`src/rtl/z_rca_mult_ctrl_pkg.sv`:
```
`timescale 1ns/1ps
`default_nettype none
// ============================================================================
//  Module   : z_rca_mult_ctrl_pkg
//  Brief    : Shared definitions for the shift-and-add multiplier controller:
//             state encodings, default operand width, counter width helper.
//  Revision : 1.0  initial release
// ============================================================================
package z_rca_mult_ctrl_pkg;

    // Default operand width of the multiplier.
    localparam int C_DEFAULT_N = 4;

    // Controller states. 2'b11 is unused and recovers to IDLE.
    typedef enum logic [1:0] {
        S_IDLE = 2'b00,
        S_RUN  = 2'b01,
        S_DONE = 2'b10
    } state_t;

    // Width of an iteration counter able to hold values 0..n.
    function automatic int cnt_width(input int n);
        return $clog2(n + 1);
    endfunction

endpackage : z_rca_mult_ctrl_pkg
`default_nettype wire

```
`src/rtl/z_n_rca.sv`:
```
`timescale 1ns/1ps
`default_nettype none
// ============================================================================
//  Module   : z_n_rca
//  Brief    : N-bit ripple-carry adder built from a chain of full adders.
//             Purely combinational.
//  Revision : 1.0  initial release
// ============================================================================
module z_n_rca #(
    parameter int N = 4
) (
    input  logic [N-1:0] a,
    input  logic [N-1:0] b,
    input  logic         c_in,
    output logic [N-1:0] sum,
    output logic         c_out
);

    // carry[i] is the carry into bit i; carry[N] leaves the adder.
    logic [N:0] carry;

    assign carry[0] = c_in;

    // One full adder per bit, carry rippling from LSB to MSB.
    for (genvar i = 0; i < N; i++) begin : g_bit
        assign sum[i]     = a[i] ^ b[i] ^ carry[i];
        assign carry[i+1] = (a[i] & b[i]) | (carry[i] & (a[i] ^ b[i]));
    end

    assign c_out = carry[N];

endmodule : z_n_rca
`default_nettype wire

```
`src/rtl/z_rca_mult_ctrl.sv`:
```
`timescale 1ns/1ps
`default_nettype none
// ============================================================================
//  Module   : z_rca_mult_ctrl
//  Brief    : Sequential shift-and-add unsigned multiplier. Sequences one
//             shared z_n_rca over N iterations and presents the 2N-bit
//             product {A,Q} with a one-cycle done strobe.
//  Revision : 1.0  initial release
// ============================================================================
module z_rca_mult_ctrl
    import z_rca_mult_ctrl_pkg::*;
#(
    parameter int N = C_DEFAULT_N
) (
    input  logic           clk,
    input  logic           rst,
    input  logic           start,
    input  logic [N-1:0]   a,
    input  logic [N-1:0]   b,
    output logic           busy,
    output logic           done,
    output logic [2*N-1:0] product
);

    localparam int            CW     = cnt_width(N);
    localparam logic [CW-1:0] C_LAST = CW'(N - 1);

    state_t        state;
    state_t        state_nxt;
    logic          load;
    logic          shift;

    logic [N-1:0]  m;        // multiplicand
    logic [N-1:0]  q;        // multiplier, low half of the product
    logic [N-1:0]  acc;      // accumulator, high half of the product
    logic [CW-1:0] count;    // completed iterations

    logic [N-1:0]  addend;
    logic [N-1:0]  sum;
    logic          c_out;

    // Shared adder: the controller only steers its operands.
    z_n_rca #(
        .N (N)
    ) u_rca (
        .a     (acc),
        .b     (addend),
        .c_in  (1'b0),
        .sum   (sum),
        .c_out (c_out)
    );

    // Add the multiplicand only when the current multiplier LSB is set.
    always_comb begin
        addend = '0;
        if (q[0]) begin
            addend = m;
        end
    end

    // State register.
    always_ff @(posedge clk) begin
        if (rst) begin
            state <= S_IDLE;
        end else begin
            state <= state_nxt;
        end
    end

    // Next-state logic and datapath enables. Start is honoured only in IDLE
    // and DONE; a start seen in DONE reloads without passing through IDLE.
    always_comb begin
        state_nxt = state;
        load      = 1'b0;
        shift     = 1'b0;
        case (state)
            S_IDLE: begin
                if (start) begin
                    load      = 1'b1;
                    state_nxt = S_RUN;
                end
            end
            S_RUN: begin
                shift = 1'b1;
                if (count == C_LAST) begin
                    state_nxt = S_DONE;
                end
            end
            S_DONE: begin
                if (start) begin
                    load      = 1'b1;
                    state_nxt = S_RUN;
                end else begin
                    state_nxt = S_IDLE;
                end
            end
            default: begin
                state_nxt = S_IDLE;
            end
        endcase
    end

    // Operand capture and shift-right of {c_out, sum, Q}. The adder carry
    // lands directly in the accumulator MSB, so no separate carry flop is
    // needed to keep it.
    always_ff @(posedge clk) begin
        if (rst) begin
            m     <= '0;
            q     <= '0;
            acc   <= '0;
            count <= '0;
        end else if (load) begin
            m     <= a;
            q     <= b;
            acc   <= '0;
            count <= '0;
        end else if (shift) begin
            acc   <= {c_out, sum[N-1:1]};
            q     <= {sum[0], q[N-1:1]};
            count <= count + CW'(1);
        end
    end

    assign busy    = (state != S_IDLE);
    assign done    = (state == S_DONE);
    assign product = {acc, q};

endmodule : z_rca_mult_ctrl
`default_nettype wire

```
`config.mk`:
```
export PLATFORM = ihp-sg13g2
export DESIGN_NAME = z_rca_mult_ctrl
export DESIGN_NICKNAME = d
export VERILOG_FILES = /design/src/rtl/z_rca_mult_ctrl_pkg.sv /design/src/rtl/z_n_rca.sv /design/src/rtl/z_rca_mult_ctrl.sv
export SDC_FILE = /design/constraint.sdc
export NUM_CORES = 1
export LEC_CHECK = 0
export BUFFER_PORTS_ARGS = -buffer_cell sg13g2_buf_2
export CAP_MARGIN = 25
export CORE_AREA = 24 24 87 90
export DETAILED_ROUTE_END_ITERATION = 10
export DIE_AREA = 0 0 111 114
export PLACE_DENSITY_LB_ADDON = 0.2
export SYNTH_ARGS = -nofsm -noshare
export SYNTH_HDL_FRONTEND = slang
export SYNTH_SLANG_ARGS = --single-unit
```
`constraint.sdc`:
```
create_clock -name clk -period 1.09 [get_ports clk]
set_input_delay 0.1635 -clock clk [delete_from_list [all_inputs] [get_ports clk]]
set_output_delay 0.1635 -clock clk [all_outputs]
set_load 0.02 [all_outputs]
```
==> results.yml, run 1 <==
outcome:
  status: "completed"
pwr:
  power_leakage_nw: 101
  power_w: 0.00127
  power_density_nw_per_um2: 558
  max-vdd-ir-drop_mv: 6.05
synth:
  synth_comb_area_leader: "simple AND/OR/NAND/NOR gates"
  synth.distinct_cells: 29
  synthTopCellsByArea: "dfrbpq_1 (44%), nand2_1 (6.9%), a21oi_1 (6.7%)"
  syn_inst: 132
  synth_compound_area_share_pct: 17.2
  ys_ff_latch: 17
  syn_avg_cell_area_um2: 14.3
  yosysSeqAreaShare_pct: 44.1
  synthFlopType: "dfrbpq_1"
  yosysTopAreaCell: "dfrbpq_1"
  synth_mux_area_share_pct: 1.06
  netlist.area_leader.share_pct: 44.1
  synth.cell_area_um2: 1890
  synth-xor-area-share_pct: 3.07
  ys_warn_count: 1
  synth-simple-area-share_pct: 28.5
drt:
  drt-wirelength-per-cell_um: 19.2
  dr_total_vias: 955
  dr.pass1.iters: 4
  wl_metal3_um: 1600
  drt_iter0_drc: 48
  vias_per_cell: 5.28
  wl_metal4_um: 29
  drc: 0
  top_layer_used: "Metal4"
  wl_um: 3480
  wl_metal2_um: 1850
  ant_nets: 0
worst_setup_path:
  crit_path_end_kind: "register"
  slowest_delay_ns: 0.24
  cp_slowest_cell: "dfrbpq_2"
  worst_ep_required_time_ns: 1.16
  reg2reg_depth: 5
  path_cells: "nand3_1 > a221oi_1 > and3_1 > o21ai_1 > a21oi_1"
  r2r_end: "acc[1]$_SDFFE_PP0P_"
  r2r_slack_ns: 0.10
  cp-start-kind: "register"
  critPathKind: "reg -> reg"
  worstPathMaxFanout: 8
  cp_data_arrival_time_ns: 1.05
  r2r-start: "m[0]$_SDFFE_PP0P_"
layout:
  multi_input_area_um2: 945
  antennaDiodeCount: 0
  drive_gt1_share_pct: 19.3
  fill_cells: 227
  syn2layout_area_growth_pct: 20.3
  finish.net_count: 191
  regArea_um2: 838
  final_cells: 181
cts:
  ctsLongestPathBuffers: 2
  h-tree-depth: 2
  hold_buffers: 0
  numCtsBuffers: 5
  clk_latency_ns: 0.19
  clock-root-buffer: "buf_2"
  cts_tree: "built"
  clk_pin_slew_ns: 0.06
  cts.sinks: 17
global_routing:
  antenna_found_initial: 0
  overflow: 0
  grt_util_all_layers_pct: 4.32
  grt_pass1_vias: 1001
  grt_max_degree: 9
  grt_pass1_wl_um: 6060
sta:
  fmax_mhz: 1020
  period_minus_slack_ns: 0.985
  max_slew.worst_pin.slew_ns: 0.186
  rsz0062_at_grt: "false"
  final.setup_skew_ns: 0.00388
  slew_headroom_pct: 92.6
  setup_ws_ns: 0.105
  hold_violations: 0
  drv_fanout: 0
  slew_viol_final: 0
  final.setup.tns_ns: 0
  finalCritPeriodShare_pct: 90.4
  setup_viol: 0
die:
  die_x_um: 111
  tapCellCount: 0
  rows: 16
  start_util_pct: 49.7
  coreArea_um2: 3800
  die_h_um: 114
  die_area_um2: 12700
  io_pins: 21
min_path:
  hold_path_class: "in -> reg"
  min_to: "m[0]$_SDFFE_PP0P_"
  hold_depth: 2
  min_from: "rst"
place:
  hpwlAfterDp_um: 2800
  portBuffers: 20
  gp_congestion: 0.495
  detailedPlace.worstSlack_ns: 0.0704
  dp.cells: 173
flow_run:
  maxCapViolCount: 0
## cell type report
cell class              instances  area share, %
flip-flops and latches         17           36.8
multi-input cells             101           41.5
clock inverters                 3          0.718
tie cells                      17           5.42
inverters                       6           1.44
repair buffers                 32           12.0
clock buffers                   5           1.99
## logic make-up (layout without fill, tap and decap cells)
logic type,count (synthesis),in the layout
muxes,1,1
AOI/OAI and AO/OA,32,32
other,1,17
and+or+nand+nor,64,64
buffers and inverters,13,46
xor gates and xnor gates,4,4
DFF,17,17
## what timing repair did
action | CTS | global route
setup buffers | 0 | 0
resized for setup | 0 | 4
setup endpoints to repair | 0 | 7
## cell usage in the layout (no fill, tap or decap), types with 5 or more instances in the layout
| cell | synthesis | final |
|---|---|---|
| nor3_1 | 5 | 5 |
| nor2_1 | 14 | 14 |
| o21ai_1 | 10 | 10 |
| dfrbpq_1 | 17 | 14 |
| buf_2 | 1 | 28 |
| a21oi_1 | 14 | 14 |
| nand2_1 | 18 | 18 |
| inv_1 | 6 | 9 |
| buf_1 | 4 | 9 |
| tiehi | 1 | 17 |
| nand3_1 | 8 | 8 |
## routing by layer
metal	global-route usage (%)	vias up
Metal5	0	-
Metal4	0	0
Metal3	6.99	10
Metal2	10.8	401
Metal1	-	544
## where the power goes
part           internal, W  switching (W)
Sequential        0.000873      0.0000212
Combinational    0.0000559      0.0000758
Clock            0.0000994       0.000145
## metrics by stage
stage	hold WS (ns)	util (%)	area, µm²
6_report	0.116	59.8	2280
5_1_grt	0.102	59.8	2280
4_1_cts	0.109	59.6	2270
3_5_place_dp	0.319	58.0	2200
3_3_place_gp	0.312	58.0	2200
2_1_floorplan	0.269	-	2010
## Yosys cell counts, types with 2 or more instances
master    number
nor3_1         5
nor2b_1        5
a221oi_1       3
buf_1          4
nor2_1        14
dfrbpq_1      17
nand2b_1       4
xnor2_1        3
nand4_1        2
and2_1         2
o21ai_1       10
inv_1          6
nand2_1       18
nand3_1        8
or2_1          2
a21o_1         3
a21oi_1       14
## worst max-delay path, delay by kind of cell (launching register included)
kind	cells	cell delay, ns
AO/OA/AOI/OAI	3	0.34
flip-flops	1	0.24
AND/OR/NAND/NOR	2	0.29
## worst max path at each step
| stage | slack (ns) | startpoint | end |
|---|---|---|---|
| after floorplan | 0.12 | acc[0]$_SDFFE_PP0P_ | acc[1]$_SDFFE_PP0P_ |
| after global placement | 0.11 | m[0]$_SDFFE_PP0P_ | acc[1]$_SDFFE_PP0P_ |
| after detailed placement | 0.07 | m[0]$_SDFFE_PP0P_ | acc[1]$_SDFFE_PP0P_ |
| after CTS | 0.04 | m[0]$_SDFFE_PP0P_ | acc[1]$_SDFFE_PP0P_ |
| after global routing | 0.02 | state[0]$_SDFFE_PP0P_ | q[0]$_SDFFE_PP0P_ |
| final | 0.10 | m[0]$_SDFFE_PP0P_ | acc[1]$_SDFFE_PP0P_ |
## sequential cells by signal, indices dropped and copies added, names as in the netlist
name / count
acc: 4
state: 2
m: 4
count: 3
q: 4
(Power assumes the default switching activity.)
==> run 2, diff against run 1 <==
Clock period 1.09 ns to 1.21 ns, I/O delays scaled along.
==> run 2 against run 1 <==
  * Fmax fell by 9.6%
  * Highest routed layer unchanged
  * Register-to-register slack improved by 0.02 ns
  * First-iteration DRC count rose by 60%
  * Critical endpoint is now acc[3]$_SDFFE_PP0P_
  * Critical path type unchanged
  * Largest cell class unchanged
==> results.yml, run 2 (same netlist as run 1, synthesis figures left out) <==
layout:
  syn2layout_area_growth_pct: 19.4
  layout_commonest_cell: "buf_2"
  final_cells: 180
  fill_cells: 227
  finish.net_count: 190
  final_util_pct: 59.4
  drive_gt1_share_pct: 16.7
  regArea_um2: 833
  multi_input_area_um2: 942
  antennaDiodeCount: 0
  mostFrequentLayoutCells: "buf_2 (27), nand2_1 (18), dfrbpq_1 (17), tiehi (17)"
  reg_top3: "acc (4), m (4), q (4)"
worst_setup_path:
  reg2reg_depth: 6
  cp-start-kind: "register"
  worst_ep_required_time_ns: 1.29
  r2r_slack_ns: 0.12
  r2r-start: "m[1]$_SDFFE_PP0P_"
  worstPathMaxFanout: 6
  critPathKind: "reg -> reg"
  crit_path_end_kind: "register"
  cp_data_arrival_time_ns: 1.16
  r2r_end: "acc[3]$_SDFFE_PP0P_"
drt:
  wl_um: 3410
  drt_iter0_drc: 77
  dr_total_vias: 997
  drc: 0
  drt-wirelength-per-cell_um: 19.0
  dr.pass1.iters: 4
  vias_per_cell: 5.54
  ant_nets: 0
global_routing:
  overflow: 0
  grt_util_all_layers_pct: 4.13
  grt_max_degree: 9
  grt_pass1_wl_um: 5720
  grt_pass1_vias: 1004
  antenna_found_initial: 0
sta:
  slew_headroom_pct: 92.4
  period_minus_slack_ns: 1.09
  slew_viol_final: 0
  final.setup.tns_ns: 0
  rsz0062_at_grt: "false"
  setup_viol: 0
  drv_fanout: 0
  hold_violations: 0
  final.setup_skew_ns: 0.00408
  fmax_mhz: 918
  finalCritPeriodShare_pct: 90.0
  max_slew.worst_pin.slew_ns: 0.191
die:
  io_pins: 21
  die_h_um: 114
  start_util_pct: 49.7
  die_area_um2: 12700
  tapCellCount: 0
  die_x_um: 111
  rows: 16
  coreArea_um2: 3800
min_path:
  min_to: "m[2]$_SDFFE_PP0P_"
  hold_path_class: "in -> reg"
  hold_depth: 2
  min_from: "rst"
cts:
  postCtsSetupBuffers: 0
  clk_latency_ns: 0.20
  cts.repair.resized: 0
  hold_buffers: 0
  cts_tree: "built"
  numCtsBuffers: 5
  clock-root-buffer: "buf_2"
  h-tree-depth: 2
  cts.sinks: 17
  ctsLongestPathBuffers: 2
  clk_pin_slew_ns: 0.06
flow_run:
  maxCapViolCount: 0
place:
  portBuffers: 20
  hpwlAfterDp_um: 2720
  gp_congestion: 0.495
  dp.cells: 172
pwr:
  max-vdd-ir-drop_mv: 4.74
  power_density_nw_per_um2: 509
  power_leakage_nw: 102
outcome:
  status: "completed"
==> run 2: report_power, final <==
part           internal, W  switching (W)
combinational    0.0000485      0.0000679
sequential        0.000784      0.0000182
clock            0.0000896       0.000140
total             0.000922       0.000226
==> run 2: worst max-delay path by stage <==
stage                                   start             endpoint  cells past startpoint
after floorplan           acc[0]$_SDFFE_PP0P_  acc[1]$_SDFFE_PP0P_                      5
after global placement      m[1]$_SDFFE_PP0P_  acc[2]$_SDFFE_PP0P_                      6
after detailed placement    m[1]$_SDFFE_PP0P_  acc[2]$_SDFFE_PP0P_                      6
after CTS                   m[1]$_SDFFE_PP0P_  acc[3]$_SDFFE_PP0P_                      6
after global routing        m[1]$_SDFFE_PP0P_  acc[2]$_SDFFE_PP0P_                      6
final                       m[1]$_SDFFE_PP0P_  acc[3]$_SDFFE_PP0P_                      6
==> run 2: final cells by class <==
| cell class | instances | share of cell area, % |
|---|---|---|
| Timing Repair Buffer | 31 | 11.7 |
| Multi-Input combinational cell | 101 | 41.7 |
| Clock inverter | 3 | 0.723 |
| Inverter | 6 | 1.45 |
| Tie cell | 17 | 5.47 |
| Sequential cell | 17 | 36.9 |
| Clock buffer | 5 | 2.01 |
==> run 2: metal layers <==
metal | wire length, µm | vias up | global-route usage, %
Metal4 | 41 | 0 | 0
Metal3 | 1590 | 17 | 6.56
Metal1 | - | 539 | -
Metal5 | 0 | - | 0
Metal2 | 1780 | 441 | 10.5
==> run 2: stage by stage <==
stage | total power [W] | setup slack, ns | hold slack (ns) | cell area, µm²
floorplan | 0.000892 | 0.236 | 0.287 | 2010
global placement | 0.000929 | 0.171 | 0.328 | 2200
detailed placement | 0.000930 | 0.154 | 0.331 | 2200
CTS | 0.00116 | 0.134 | 0.116 | 2260
global route | 0.00120 | 0.0403 | 0.105 | 2260
finish | 0.00115 | 0.121 | 0.123 | 2260
==> run 2: worst max-delay path, stage by stage, from the launching register on <==
cell and delay, ns:
dfrbpq_1 0.25, buf_1 0.15, a21oi_1 0.06, a22oi_1 0.19, a21oi_1 0.12, a21o_1 0.13
a21oi_1 0.07
